## src/rtl/bypass_scoreboard_pkg.sv

```systemverilog
// -----------------------------------------------------------------------------
// bypass_scoreboard_pkg
// Shared constants for the decode-stage bypass network and register scoreboard.
//   BYPASS_STAGE_EXEC/MEM/WB : bypass stage indices, 0 = youngest
//   PREG_ZERO                : hard-wired zero physical register
// -----------------------------------------------------------------------------
package bypass_scoreboard_pkg;

    localparam int BYPASS_STAGE_EXEC = 0;
    localparam int BYPASS_STAGE_MEM  = 1;
    localparam int BYPASS_STAGE_WB   = 2;

    localparam int PREG_ZERO = 0;

endpackage : bypass_scoreboard_pkg

```

## src/rtl/bypass_port_mux.sv

```systemverilog
// -----------------------------------------------------------------------------
// bypass_port_mux
// Operand select for one decode source port. Scans the bypass stages from
// youngest to oldest and takes the first stage writing the source register.
// Ports:
//   src_en, src_addr, src_rf_data : source request and register-file data
//   busy                          : scoreboard bit for src_addr
//   stg_wb/stg_ready/stg_addr/stg_data : per-stage write info
//   data                          : bypassed operand
//   hazard                        : operand not yet available, decode must hold
// -----------------------------------------------------------------------------
module bypass_port_mux
    import bypass_scoreboard_pkg::*;
#(
    parameter int DATA_WIDTH = 32,
    parameter int PREG_WIDTH = 6,
    parameter int NUM_STAGES = 3,
    parameter int HARD_ZERO  = 1
) (
    input  logic                             src_en,
    input  logic [PREG_WIDTH-1:0]            src_addr,
    input  logic [DATA_WIDTH-1:0]            src_rf_data,
    input  logic                             busy,
    input  logic [NUM_STAGES-1:0]            stg_wb,
    input  logic [NUM_STAGES-1:0]            stg_ready,
    input  logic [NUM_STAGES*PREG_WIDTH-1:0] stg_addr,
    input  logic [NUM_STAGES*DATA_WIDTH-1:0] stg_data,
    output logic [DATA_WIDTH-1:0]            data,
    output logic                             hazard
);

    logic found;

    always_comb begin
        data   = src_rf_data;
        hazard = 1'b0;
        found  = 1'b0;
        for (int k = 0; k < NUM_STAGES; k++) begin
            if (!found && stg_wb[k] && (stg_addr[k*PREG_WIDTH +: PREG_WIDTH] == src_addr)) begin
                found = 1'b1;
                if (stg_ready[k]) begin
                    data = stg_data[k*DATA_WIDTH +: DATA_WIDTH];
                end else begin
                    // Youngest producer is still computing; older stages hold stale values.
                    hazard = 1'b1;
                end
            end
        end
        if (!found && busy) begin
            hazard = 1'b1;
        end
        if (!src_en) begin
            data   = src_rf_data;
            hazard = 1'b0;
        end
        if ((HARD_ZERO != 0) && (src_addr == PREG_WIDTH'(PREG_ZERO))) begin
            data   = '0;
            hazard = 1'b0;
        end
    end

endmodule : bypass_port_mux

```

## src/rtl/bypass_scoreboard.sv

```systemverilog
// -----------------------------------------------------------------------------
// bypass_scoreboard
// Decode-stage bypass network plus busy-bit scoreboard over physical registers.
// Each source port takes the youngest ready stage value; sources whose producer
// is in flight but not forwardable raise dec_stall.
// Ports:
//   clk, rst_n (synchronous, active low)
//   src_en/src_addr/src_rf_data -> src_data, dec_stall
//   issue_en/issue_addr         : sets busy (ignored while dec_stall)
//   stg_wb/stg_ready/stg_addr/stg_data : bypass stages, 0 = youngest
//   commit_en/commit_addr, kill_en/kill_addr : clear busy
//   perf_stall_cnt              : saturating stall-cycle count
// Optional: define BYPASS_STALL_CNT_EN to build the stall counter; otherwise
// perf_stall_cnt is tied to zero.
// -----------------------------------------------------------------------------
module bypass_scoreboard
    import bypass_scoreboard_pkg::*;
#(
    parameter int DATA_WIDTH = 32,
    parameter int PREG_WIDTH = 6,
    parameter int NUM_READ   = 2,
    parameter int NUM_STAGES = 3,
    parameter int HARD_ZERO  = 1
) (
    input  logic                             clk,
    input  logic                             rst_n,
    input  logic [NUM_READ-1:0]              src_en,
    input  logic [NUM_READ*PREG_WIDTH-1:0]   src_addr,
    input  logic [NUM_READ*DATA_WIDTH-1:0]   src_rf_data,
    output logic [NUM_READ*DATA_WIDTH-1:0]   src_data,
    output logic                             dec_stall,
    input  logic                             issue_en,
    input  logic [PREG_WIDTH-1:0]            issue_addr,
    input  logic [NUM_STAGES-1:0]            stg_wb,
    input  logic [NUM_STAGES-1:0]            stg_ready,
    input  logic [NUM_STAGES*PREG_WIDTH-1:0] stg_addr,
    input  logic [NUM_STAGES*DATA_WIDTH-1:0] stg_data,
    input  logic                             commit_en,
    input  logic [PREG_WIDTH-1:0]            commit_addr,
    input  logic                             kill_en,
    input  logic [PREG_WIDTH-1:0]            kill_addr,
    output logic [31:0]                      perf_stall_cnt
);

    localparam int NUM_PREG = 2 ** PREG_WIDTH;

    logic [NUM_PREG-1:0] busy;
    logic [NUM_READ-1:0] hazard;

    for (genvar i = 0; i < NUM_READ; i++) begin : g_port
        bypass_port_mux #(
            .DATA_WIDTH (DATA_WIDTH),
            .PREG_WIDTH (PREG_WIDTH),
            .NUM_STAGES (NUM_STAGES),
            .HARD_ZERO  (HARD_ZERO)
        ) u_mux (
            .src_en      (src_en[i]),
            .src_addr    (src_addr[i*PREG_WIDTH +: PREG_WIDTH]),
            .src_rf_data (src_rf_data[i*DATA_WIDTH +: DATA_WIDTH]),
            .busy        (busy[src_addr[i*PREG_WIDTH +: PREG_WIDTH]]),
            .stg_wb      (stg_wb),
            .stg_ready   (stg_ready),
            .stg_addr    (stg_addr),
            .stg_data    (stg_data),
            .data        (src_data[i*DATA_WIDTH +: DATA_WIDTH]),
            .hazard      (hazard[i])
        );
    end

    assign dec_stall = |hazard;

    // Later assignments win, so a same-cycle issue overrides commit/kill on one address.
    always_ff @(posedge clk) begin
        if (!rst_n) begin
            busy <= '0;
        end else begin
            if (commit_en) begin
                busy[commit_addr] <= 1'b0;
            end
            if (kill_en) begin
                busy[kill_addr] <= 1'b0;
            end
            if (issue_en && !dec_stall) begin
                busy[issue_addr] <= 1'b1;
            end
            if (HARD_ZERO != 0) begin
                busy[PREG_ZERO] <= 1'b0;
            end
        end
    end

`ifdef BYPASS_STALL_CNT_EN
    logic [31:0] stall_cnt;

    always_ff @(posedge clk) begin
        if (!rst_n) begin
            stall_cnt <= '0;
        end else if (dec_stall && (stall_cnt != 32'hFFFF_FFFF)) begin
            stall_cnt <= stall_cnt + 32'd1;
        end
    end

    assign perf_stall_cnt = stall_cnt;
`else
    assign perf_stall_cnt = '0;
`endif

endmodule : bypass_scoreboard
```

## config.mk

```make
export PLATFORM = asap7
export DESIGN_NAME = bypass_scoreboard
export DESIGN_NICKNAME = d
export VERILOG_FILES = /design/src/rtl/bypass_scoreboard_pkg.sv /design/src/rtl/bypass_port_mux.sv /design/src/rtl/bypass_scoreboard.sv
export SDC_FILE = /design/constraint.sdc
export NUM_CORES = 1
export LEC_CHECK = 0
export ABC_AREA = 1
export BUFFER_PORTS_ARGS = -buffer_cell BUFx4_ASAP7_75t_R
export CORE_AREA = 1 1 17.7 17.9
export CORNER = BC
export CTS_BUF_LIST = BUFx8_ASAP7_75t_R
export DETAILED_ROUTE_END_ITERATION = 8
export DIE_AREA = 0 0 18.7 18.9
export GPL_ROUTABILITY_DRIVEN = 0
export HOLD_SLACK_MARGIN = 3.0
export PLACE_DENSITY = 0.87
export SETUP_SLACK_MARGIN = 15.0
export SYNTH_ARGS = -nofsm -noshare
export SYNTH_HDL_FRONTEND = slang
export SYNTH_SLANG_ARGS = --single-unit
export TNS_END_PERCENT = 20
```

## constraint.sdc

```tcl
# times in ps, capacitances in fF
create_clock -name clk -period 480 [get_ports clk]
set_clock_uncertainty 20 [all_clocks]
set_input_delay 48 -clock clk [delete_from_list [all_inputs] [get_ports clk]]
set_output_delay 48 -clock clk [all_outputs]
set_load 0.5 [all_outputs]
```

## asap7_excerpts/config.mk

```make
# From asap7/config.mk (excerpt)
# The design's config.mk overrides what is set with ?=.
export DONT_USE_CELLS          = *x1p*_ASAP7* *xp*_ASAP7*
export DONT_USE_CELLS          += SDF* ICG*
export IO_PLACER_H             ?= M4
export IO_PLACER_V             ?= M5
export PLACE_DENSITY ?= 0.60
export MIN_ROUTING_LAYER       ?= M2
export MIN_CLK_ROUTING_LAYER   ?= M4
export MAX_ROUTING_LAYER       ?= M7
```

## asap7_excerpts/tech.lef

```lef
# From asap7/lef/asap7_tech_1x_201209.lef (excerpt)
LAYER M2
  TYPE ROUTING ;
  DIRECTION HORIZONTAL ;
  WIDTH 0.018 ;
  PITCH 0.045 0.036 ;
END M2
LAYER M3
  TYPE ROUTING ;
  DIRECTION VERTICAL ;
  PITCH 0.036 ;
  WIDTH 0.018 ;
END M3
LAYER M4
  TYPE ROUTING ;
  DIRECTION HORIZONTAL ;
  PITCH 0.048 ;
  WIDTH 0.024 ;
END M4
LAYER M5
  TYPE ROUTING ;
  DIRECTION VERTICAL ;
  PITCH 0.048 ;
  WIDTH 0.024 ;
END M5
LAYER M6
  TYPE ROUTING ;
  DIRECTION HORIZONTAL ;
  PITCH 0.064 ;
  WIDTH 0.032 ;
END M6
LAYER M7
  TYPE ROUTING ;
  DIRECTION VERTICAL ;
  PITCH 0.064 ;
  WIDTH 0.032 ;
  TYPE ROUTING ;
  DIRECTION VERTICAL ;
END M7
# From asap7/lef/asap7sc7p5t_28_R_1x_220121a.lef (excerpt)
SITE asap7sc7p5t
  CLASS CORE ;
  SIZE 0.054 BY 0.270 ;
END asap7sc7p5t
```

## asap7_excerpts/setRC.tcl

```tcl
# From asap7/setRC.tcl (excerpt)
# Resistance in kohm and capacitance in fF, per um of wire. Final timing uses extracted values instead.
set_layer_rc -layer M2 -resistance 4.62311E-02 -capacitance 1.84542E-01
set_layer_rc -layer M3 -resistance 3.63251E-02 -capacitance 1.53955E-01
set_layer_rc -layer M4 -resistance 2.03083E-02 -capacitance 1.89434E-01
set_layer_rc -layer M5 -resistance 1.93005E-02 -capacitance 1.71593E-01
set_layer_rc -layer M6 -resistance 1.18619E-02 -capacitance 1.76146E-01
set_layer_rc -layer M7 -resistance 1.25311E-02 -capacitance 1.47030E-01
set_wire_rc -signal -resistance 3.23151E-02 -capacitance 1.73323E-01
set_wire_rc -clock -resistance 5.13971E-02 -capacitance 1.44549E-01
```

## asap7_excerpts/cells.lib

```liberty
/* Excerpt of the cell library that the flow read, with its values unchanged. Cells: for some kinds
   of gate, the type with the most instances after synthesis of run 1. It also covers part of the
   worst setup path after synthesis of run 1. Delay tables are given for some arcs of that path. The
   other tables are samples, cut to their first index points. All files have the units and
   conditions of the first. Other cells, attributes and tables are omitted. */
/* asap7/lib/NLDM/asap7sc7p5t_AO_RVT_FF_nldm_211120.lib.gz */
library (asap7sc7p5t_AO_RVT_FF_nldm_211120) {
  delay_model : table_lookup;
  capacitive_load_unit (1,ff);
  leakage_power_unit : "1pW";
  time_unit : "1ps";
  voltage_unit : "1V";
  nom_temperature : 0;
  nom_voltage : 0.77;
  operating_conditions (PVT_0P77V_0C) {
    process : 1;
    temperature : 0;
    voltage : 0.77;
  }
  cell (AO21x1_ASAP7_75t_R) {
    area : 0.08748;
    leakage_power () {
      value : 82.0151;
    }
    pin (Y) {
      direction : output;
      function : "(A1 * A2) + (B)";
    }
    pin (A1) {
      direction : input;
      capacitance : 0.620008;
    }
    pin (A2) {
      direction : input;
      capacitance : 0.634173;
    }
    pin (B) {
      direction : input;
      capacitance : 0.634463;
    }
  }
}
/* asap7/lib/NLDM/asap7sc7p5t_INVBUF_RVT_FF_nldm_220122.lib.gz */
library (asap7sc7p5t_INVBUF_RVT_FF_nldm_211120) {
  cell (INVx1_ASAP7_75t_R) {
    area : 0.04374;
    leakage_power () {
      value : 32.6162;
    }
    pin (Y) {
      direction : output;
      function : "!A";
    }
    pin (A) {
      direction : input;
      capacitance : 0.683716;
    }
  }
}
/* asap7/lib/NLDM/asap7sc7p5t_OA_RVT_FF_nldm_211120.lib.gz */
library (asap7sc7p5t_OA_RVT_FF_nldm_211120) {
  cell (OAI21x1_ASAP7_75t_R) {
    area : 0.11664;
    leakage_power () {
      value : 91.5746;
    }
    pin (Y) {
      direction : output;
      function : "(!A1 * !A2) + (!B)";
    }
    pin (A1) {
      direction : input;
      capacitance : 1.23921;
    }
    pin (A2) {
      direction : input;
      capacitance : 1.07892;
    }
    pin (B) {
      direction : input;
      capacitance : 1.37889;
    }
  }
}
/* asap7/lib/NLDM/asap7sc7p5t_SIMPLE_RVT_FF_nldm_211120.lib.gz */
library (asap7sc7p5t_SIMPLE_RVT_FF_nldm_250407) {
  lu_table_template (delay_template_7x7) {
    variable_1 : input_net_transition;
    variable_2 : total_output_net_capacitance;
  }
  power_lut_template (power_template_7x7) {
    variable_1 : input_transition_time;
    variable_2 : total_output_net_capacitance;
  }
  cell (AND2x2_ASAP7_75t_R) {
    area : 0.08748;
    cell_leakage_power : 91.3895;
    leakage_power () {
      value : 91.3895;
    }
    pin (Y) {
      direction : output;
      function : "(A * B)";
      internal_power () {
        related_pin : "B";
        rise_power (power_template_7x7) {
          index_1 ("5, 10");
          index_2 ("1.44, 2.88, 5.76");
          values ( \
            "0.577474, 0.596758, 0.615319", \
            "0.568742, 0.585598, 0.606037" \
          );
        }
      }
    }
    pin (A) {
      direction : input;
      capacitance : 0.565527;
    }
    pin (B) {
      direction : input;
      capacitance : 0.577011;
    }
  }
  cell (NAND2x1_ASAP7_75t_R) {
    area : 0.08748;
    cell_leakage_power : 73.0228;
    leakage_power () {
      value : 73.0228;
    }
    pin (Y) {
      direction : output;
      function : "(!A) + (!B)";
      timing () {
        related_pin : "B";
        timing_sense : negative_unate;
        timing_type : combinational;
        cell_fall (delay_template_7x7) {
          index_1 ("5, 10, 20, 40, 80, 160, 320");
          index_2 ("0.72, 1.44, 2.88, 5.76, 11.52, 23.04, 46.08");
          values ( \
            "5.07962, 6.60964, 9.56679, 15.401, 26.994, 50.1675, 96.4414", \
            "6.2146, 8.04685, 11.0664, 16.9149, 28.5445, 51.6913, 98.0291", \
            "7.52647, 9.95867, 13.8238, 19.9753, 31.6101, 54.7895, 101.113", \
            "9.01385, 12.2779, 17.3905, 25.3686, 37.7962, 60.9974, 107.375", \
            "10.4924, 14.7092, 21.5665, 32.2384, 48.427, 73.4517, 119.847", \
            "11.2839, 16.9624, 26.0131, 40.2937, 61.8858, 94.5008, 144.766", \
            "10.0819, 17.6799, 29.8127, 48.5209, 77.6413, 121.129, 186.739" \
          );
        }
      }
    }
    pin (A) {
      direction : input;
      capacitance : 1.07898;
    }
    pin (B) {
      direction : input;
      capacitance : 1.08055;
    }
  }
  cell (NOR2x1_ASAP7_75t_R) {
    area : 0.08748;
    pin (Y) {
      direction : output;
      function : "(!A * !B)";
      timing () {
        related_pin : "B";
        timing_sense : negative_unate;
        timing_type : combinational;
        cell_fall (delay_template_7x7) {
          index_1 ("5, 10, 20, 40, 80, 160, 320");
          index_2 ("0.72, 1.44, 2.88, 5.76, 11.52, 23.04, 46.08");
          values ( \
            "5.76459, 7.58798, 11.061, 17.8188, 31.1867, 57.8425, 111.108", \
            "7.09374, 9.07232, 12.5792, 19.3799, 32.7821, 59.4597, 112.744", \
            "8.81029, 11.4265, 15.6103, 22.5113, 35.9617, 62.696, 115.993", \
            "11.1162, 14.5169, 20.0074, 28.5541, 42.3803, 69.1332, 122.453", \
            "14.1667, 18.6409, 25.8586, 37.1815, 54.4579, 82.1005, 135.469", \
            "18.2503, 24.149, 33.5791, 48.4299, 71.3225, 106.142, 161.47", \
            "23.5388, 31.4111, 43.8414, 63.4648, 93.5587, 139.744, 209.659" \
          );
        }
      }
    }
    pin (A) {
      direction : input;
      capacitance : 1.08944;
    }
    pin (B) {
      direction : input;
      capacitance : 1.10419;
    }
  }
}
```

# [Cells and area after synthesis of run 1, for the excerpt's cell types]
[synth_cells_by_type] lib_cell="AND2x2" n=243 area_um2=21.258
[synth_cells_by_type] lib_cell="INVx1" n=139 area_um2=6.080
[synth_cells_by_type] lib_cell="AO21x1" n=135 area_um2=11.810
[synth_cells_by_type] lib_cell="OAI21x1" n=113 area_um2=13.180
[synth_cells_by_type] lib_cell="NAND2x1" n=113 area_um2=9.885
[synth_cells_by_type] lib_cell="NOR2x1" n=81 area_um2=7.086
[synth_cells_by_type] lib_cell="other types (28)" n=663 area_um2=91.606
[synth_cells_by_type] lib_cell="all cells" n=1487 area_um2=160.905

# [Slew, load and delay along the worst setup path after synthesis of run 1]
# Ideal clock, no wire load.
[synth_path_start] path_kind="in2out" port_arrival_ps=48.0
[synth_path_arcs] lib_cell="BUFx3" pins="A -> Y" edge_in_out="rise -> rise" in_slew_ps=0.0 load_cap_fF=6.30 arc_delay_ps=15.2
[synth_path_arcs] lib_cell="XNOR2x2" pins="A -> Y" edge_in_out="rise -> fall" in_slew_ps=15.6 load_cap_fF=1.42 arc_delay_ps=27.2
[synth_path_arcs] lib_cell="NAND3x1" pins="A -> Y" edge_in_out="fall -> rise" in_slew_ps=8.6 load_cap_fF=1.10 arc_delay_ps=9.4
[synth_path_arcs] lib_cell="NOR2x1" pins="B -> Y" edge_in_out="rise -> fall" in_slew_ps=17.0 load_cap_fF=2.70 arc_delay_ps=14.2
[synth_path_arcs] lib_cell="NAND3x1" pins="A -> Y" edge_in_out="fall -> rise" in_slew_ps=17.8 load_cap_fF=2.04 arc_delay_ps=15.0
[synth_path_arcs] lib_cell="NAND2x1" pins="B -> Y" edge_in_out="rise -> fall" in_slew_ps=22.9 load_cap_fF=3.19 arc_delay_ps=15.0
[synth_path_arcs] lib_cell="OR3x1" pins="A -> Y" edge_in_out="fall -> fall" in_slew_ps=20.2 load_cap_fF=1.09 arc_delay_ps=23.4
[synth_path_arcs] lib_cell="BUFx4f" pins="A -> Y" edge_in_out="fall -> fall" in_slew_ps=10.5 load_cap_fF=7.03 arc_delay_ps=17.7
[synth_path_arcs] lib_cell="BUFx3" pins="A -> Y" edge_in_out="fall -> fall" in_slew_ps=12.1 load_cap_fF=6.18 arc_delay_ps=19.1
[synth_path_arcs] lib_cell="OA21x2" pins="A1 -> Y" edge_in_out="fall -> fall" in_slew_ps=13.5 load_cap_fF=0.63 arc_delay_ps=17.4
[synth_path_arcs] lib_cell="AO21x1" pins="A2 -> Y" edge_in_out="fall -> fall" in_slew_ps=6.2 load_cap_fF=0.55 arc_delay_ps=13.3
[synth_path_arcs] lib_cell="AND2x2" pins="A -> Y" edge_in_out="fall -> fall" in_slew_ps=6.5 load_cap_fF=0.50 arc_delay_ps=13.8
[synth_capture] arrival_time_ps=248.7 t_required_ps=412.0 slack_ps=163.3

==> results of run 1 <==
-- final cells by class --
type	count	area share [%]
Multi-Input combinational cell	1142	65.8
Timing Repair Buffer	308	17.1
Sequential cell	63	9.81
Inverter	147	3.53
Tap cell	124	1.93
Clock buffer	10	0.935
Tie cell	32	0.748
Clock inverter	6	0.179
-- synthesized netlist by cell type (9+ instances only) --
cell        n  area, sq um
XNOR2x2    19         3.05
BUFx3      16         1.40
BUFx2      86         6.27
NOR2x1     81         7.09
NAND2x1   113         9.89
AOI211x1   39         6.82
AND2x2    243         21.3
BUFx6f     13         1.90
OA21x2     34         3.47
NAND3x1    71         11.4
OAI21x1   113         13.2
INVx1     139         6.08
AND4x1     16         1.63
DFFHQNx1   63         18.4
OAI22x1     9         1.31
AO21x1    135         11.8
AND3x1     47         4.11
AOI21x1   131         15.3
AO221x1    63         9.19
-- tightest hold or removal path, cell delays in order, from the launching register on --
cell	delay (ps)
DFFHQNx1	37
AO221x1	16
AOI21x1	7
-- metrics by stage --
| step | cell area (sq um) | hold slack, ps | setup slack (ps) |
|---|---|---|---|
| after global placement | 185 | 28.4 | 70.0 |
| final | 187 | 29.7 | 58.0 |
| after global routing | 187 | 31.5 | 51.3 |
| after detailed placement | 185 | 28.9 | 65.7 |
| after floorplan | 162 | 27.1 | 163 |
| after CTS | 187 | 29.6 | 66.8 |
-- metal layers --
metal,vias up,wire length (um)
M1,5442,-
M2,7403,1390
M3,1540,2220
M4,274,835
M5,2,256
M6,0,2
M7,-,0
-- power by group --
group | switching [uW] | total [uW] | internal, uW | leakage [uW]
clock | 76.8 | 174 | 97.6 | 0.00170
sequential | 1.45 | 202 | 201 | 0.0104
combinational | 170 | 351 | 181 | 0.107
total | 248 | 727 | 479 | 0.119
-- final timing paths --
check                    from           end  slack (ps)
setup reg to reg     busy[36]      busy[16]         196
hold reg to reg      busy[52]      busy[52]          30
setup / recovery  src_addr[1]  src_data[30]          58
hold / removal       busy[52]      busy[52]          30
-- cells by family after synthesis --
family / share of synthesized area (%)
AO/OA/AOI/OAI: 38.0
XOR/XNOR: 2.69
buffers and inverters: 12.1
flip-flops: 11.4
other: 0.0272
AND/OR/NAND/NOR: 35.7
-- placed cells by master, fill, tap and decap left out, types with 2 or more instances in the layout --
master    instances
AND2x2          243
AND3x1           47
AND4x1           16
AO21x1          135
AO221x1          63
AOI211x1         39
AOI21x1         131
BUFx3            13
BUFx4           285
BUFx6f            9
BUFx8            10
DFFHQNx1         63
INVx1           140
INVx2             9
INVx3             4
NAND2x1         113
NAND3x1          71
NOR2x1           80
NOR2x2            4
NOR3x1            3
OA21x2           34
OAI21x1         113
OAI22x1           9
OR2x2             7
OR3x2             2
OR4x1             2
TIELOx1          32
XNOR2x2          19
XOR2x2            8
==> impl_metrics.tcl, run 1 <==
set metrics [dict create \
    pwr_density_cell_mw_per_mm2 3880 \
    cp_max_fo 26 \
    clk_pin_slew_ps 11 \
    grt.total_usage_pct 15.6 \
    post-route-drc-count 0 \
    dieArea_sq_um 353 \
    grt_pass1_wl_mm 7.07 \
    cts_tree "built" \
    area_growth_pct 16.3 \
    coreArea_sq_um 278 \
    grt_max_degree 64 \
    postSynth.asyncResetShare_pct 0 \
    vias 14661 \
    cts_sinks 63 \
    fin_crit_sh_pct 87.9 \
    required_ps 412 \
    max_slew_margin_pct 31.3 \
    ys_ff_latch 63 \
    cts_root_buf "BUFx8" \
    crit_arrival_ps 354 \
    use_m2_pct 35.7 \
    clock_path_buffers 2 \
    path_buf_inv 4 \
    regMostFlops "busy" \
    rr_worst_depth 13 \
    top_usage_layer "M2" \
    register_area_sq_um 18.4 \
    diodes 0 \
    slowest_delay_ps 53 \
    drtIter0Drc 410 \
    multi_input_area_sq_um 123 \
    largest_reg_flops 63 \
    yosysWarnings 1 \
    hpwl_mm 3.75 \
    grt_pass1_vias 13030 \
    placed_cells 1816 \
    cp.depth 12 \
    clk_latency_ps 41 \
    rsz0062_at_grt "no" \
    tns_ps 0 \
    worstSetupStartpointType "primary input" \
    gr-usage-m3_pct 31.8 \
    end_kind "primary output" \
    fill_cells 1450 \
    via_per_inst 8.00 \
    timing.fmax_mhz 2370 \
    antenna_left 0 \
    slew_violations 0 \
    finalCriticalPeriod_ps 422 \
    vdd_drop_max_mv 2.11 \
    holdBufCountCts 0 \
    layoutNonFillerInstCount 1832 \
    setup_viol_count_final 0 \
    synth-seq-area-share_pct 11.4 \
    overflow 0 \
    synth_cell_types 34 \
    num-nets-final 1924 \
    path_cells "BUFx4 -> INVx3 -> NAND2x1 -> AND4x1 -> NAND2x1 -> NAND2x1 -> OR3x2 -> BUFx6f -> OA21x2 -> AO21x1 -> AND2x2 -> BUFx4" \
    numPortBuffers 285 \
    hold_depth 2 \
    finalPower_uw 727 \
    cap_violations 0 \
    timing_worst_setup_path_type "in2out" \
    p_leak_uw 0.119 \
    ys.flop_type "DFFHQNx1" \
    status "finished clean" \
    layout-drive-gt1-share_pct 38.1 \
    cts-resized-gates 0 \
    avgSynthCellArea_sq_um 0.108 \
    hold_path_class "reg2reg" \
    gr-usage-m4_pct 3.75 \
    synthCells 1487 \
    synth_area_sq_um 161 \
    fp.dieW_um 18.7 \
    critPathTopFamily "simple AND/OR/NAND/NOR gates" \
    drt_pass1_iterations 5 \
    worst_pin_slew_ps 220 \
    htree_levels 3 \
    wirelength_mm 4.71 \
    fp.dieH_um 18.9 \
    postCtsSetupBuffers 0 \
    hold_viol 0 \
    wl_per_cell_um 2.57 \
    initial_utilization_pct 57.8 \
    reg_top3 "busy x63" \
    rows 62 \
    numCtsBuffers 9 \
    crit_path_frequent_cell "NAND2x1" \
    final_core_util_pct 67.2 \
    crit_slowest_cell "OR3x2" \
    io_pins 318 \
]
(Power assumes the default switching activity.)
==> run 2: changes to the inputs <==
ABC_AREA = 0   (was 1)
CORE_AREA = 1 1 16.5 16.7   (was 1 1 17.7 17.9)
DIE_AREA = 0 0 17.5 17.7   (was 0 0 18.7 18.9)
PLACE_DENSITY = 0.89   (was 0.87)
==> impl_metrics.tcl, run 2 <==
set metrics [dict create \
    status "finished clean" \
    vdd_drop_max_mv 2.29 \
    ys.flop_type "DFFHQNx1" \
    wirelength_mm 4.72 \
    synth_top_area_share_pct 14.0 \
    synth_cell_types 40 \
    io_pins 318 \
    timing.fmax_mhz 2360 \
    vias 14318 \
    clk_pin_slew_ps 11 \
    finalPower_uw 732 \
    grt_max_degree 56 \
    hold_viol 0 \
    p_sw_uw 218 \
    layout-drive-gt1-share_pct 50.8 \
    grt_pass1_vias 12377 \
    yosys-top-cells-area "OA211x2 14%, DFFHQNx1 13%, AO21x1 10%" \
    ys_ff_latch 63 \
    r2r_start "busy[50]" \
    rsz0062_at_grt "no" \
    area_growth_pct 18.4 \
    synth_area_sq_um 140 \
    worstHoldStart "busy[52]" \
    worst_pin_slew_ps 200 \
    cts_sinks 63 \
    wl_per_cell_um 2.91 \
    fin_crit_sh_pct 88.4 \
    yosysMostFrequentCell "OA211x2" \
    cp_max_fo 32 \
    via_per_inst 8.81 \
    num-nets-final 1727 \
    layout_commonest_cell "BUFx4" \
    diodes 0 \
    fp.dieW_um 17.5 \
    internal-power_uw 514 \
    dr_wl_m4_um 924 \
    grt.total_usage_pct 17.4 \
    drt_pass1_iterations 4 \
    layout_common_cells "285 x BUFx4, 167 x OA211x2, 161 x AO21x1" \
    regMostFlops "busy" \
    synth_top_area_cell "OA211x2" \
    setup_viol_count_final 0 \
    holdBufCountCts 0 \
    grt_pass1_wl_mm 6.90 \
    end_kind "primary output" \
    fp.dieH_um 17.7 \
    antenna_left 0 \
    cts_root_buf "BUFx8" \
    clkPwrFrac_pct 27.5 \
    hold_path_class "reg2reg" \
    timing_worst_setup_path_type "in2out" \
    final_core_util_pct 69.5 \
    initial_utilization_pct 58.7 \
    post-route-drc-count 0 \
    cts_tree "built" \
    pwr-share-seq_pct 27.5 \
    pwr_density_cell_mw_per_mm2 4430 \
    dr_wl_m3_mm 2.26 \
    numPortBuffers 285 \
    slew_violations 0 \
    fin_ws_ps 55.7 \
    postCtsSetupBuffers 0 \
    reg_top3 "busy x63" \
    largest_reg_flops 63 \
    max_slew_margin_pct 37.5 \
    swShare_pct 29.8 \
    synthCells 1313 \
    worstSetupStartpointType "primary input" \
    cts-resized-gates 0 \
    startpoint "src_addr[1]" \
    clk_latency_ps 40 \
    cap_violations 0 \
    finalCriticalPeriod_ps 424 \
    synth-seq-area-share_pct 13.2 \
    numCtsBuffers 9 \
    wl_m2_mm 1.30 \
    avgSynthCellArea_sq_um 0.106 \
    htree_levels 3 \
    clock_path_buffers 2 \
    hpwl_mm 3.54 \
    required_ps 412 \
    yosysWarnings 1 \
    tns_ps 0 \
    power.combinational.fraction_pct 44.9 \
    rows 57 \
    drtIter0Drc 471 \
    coreArea_sq_um 238 \
    dieArea_sq_um 310 \
    dp_slack_ps 67.9 \
    synth_common_cells "167 x OA211x2, 161 x AO21x1, 141 x OR2x2" \
    overflow 0 \
    postSynth.asyncResetShare_pct 0 \
    p_leak_uw 0.114 \
    crit_arrival_ps 356 \
]
-- run 2: cell types whose count changed after synthesis, moves of 65 or more --
cell	delta
AND2x2	-147
AOI21x1	-130
INVx1	-74
NAND3x1	-69
NOR2x1	-65
OA211x2	+167
OR2x2	+134
OR4x1	+76
-- run 2: cell type report --
cell class | count | area, sq um
tie cells | 32 | 1.40
inverters | 66 | 2.90
multi-input cells | 1031 | 106
clock buffers | 13 | 2.27
repair buffers | 303 | 30.8
clock inverters | 3 | 0.190
well taps | 114 | 3.32
fillers | 1328 | 72.4
flip-flops and latches | 63 | 18.4
-- run 2: worst paths after layout --
check	end	slack (ps)	cells after the start
setup reg to reg	busy[34]	169	9
setup / recovery	src_data[3]	56	10
hold reg to reg	busy[52]	24	2
hold / removal	busy[52]	24	2
-- run 2: worst max-delay path, cell delays in order --
cell     delay, ps
BUFx4           24
XOR2x2          26
OR4x1           26
OR4x1           34
INVx1           14
NAND3x1         45
OA211x2         60
AO21x1          17
OA211x2         22
BUFx4           19
-- run 2: power groups by stage --
stage / Combinational, uW / Clock (uW) / Sequential [uW]
floorplan: 214 / 0 / 207
global placement: 323 / 0 / 208
detailed placement: 325 / 0 / 208
CTS: 325 / 200 / 202
global route: 337 / 206 / 202
finish: 329 / 202 / 202
-- run 2: through the flow --
stage / std cells / hold slack [ps] / instance area (sq um)
2_1_floorplan: 1344 / 21.8 / 141
3_3_place_gp: 1609 / 22.7 / 163
3_5_place_dp: 1609 / 23.9 / 163
5_1_grt: 1625 / 25.8 / 165
4_1_cts: 1625 / 24.4 / 165
6_report: 1625 / 24.3 / 165
-- run 2: kinds of logic after synthesis --
family / synth area share (%)
simple gates: 33.8
compound gates: 37.9
xor+xnor: 4.16
flops: 13.2
buf+inv: 10.9
other cells: 0.0313
-- run 2: layer usage --
metal	track usage [%]	share of wire, %	vias to the layer above
M3	35.9	48	1700
M5	4.74	4.8	2
M6	0	0	2
M4	5.92	20	281
M1	-	-	5151
M2	37.6	28	7182
M7	0.181	0.11	-
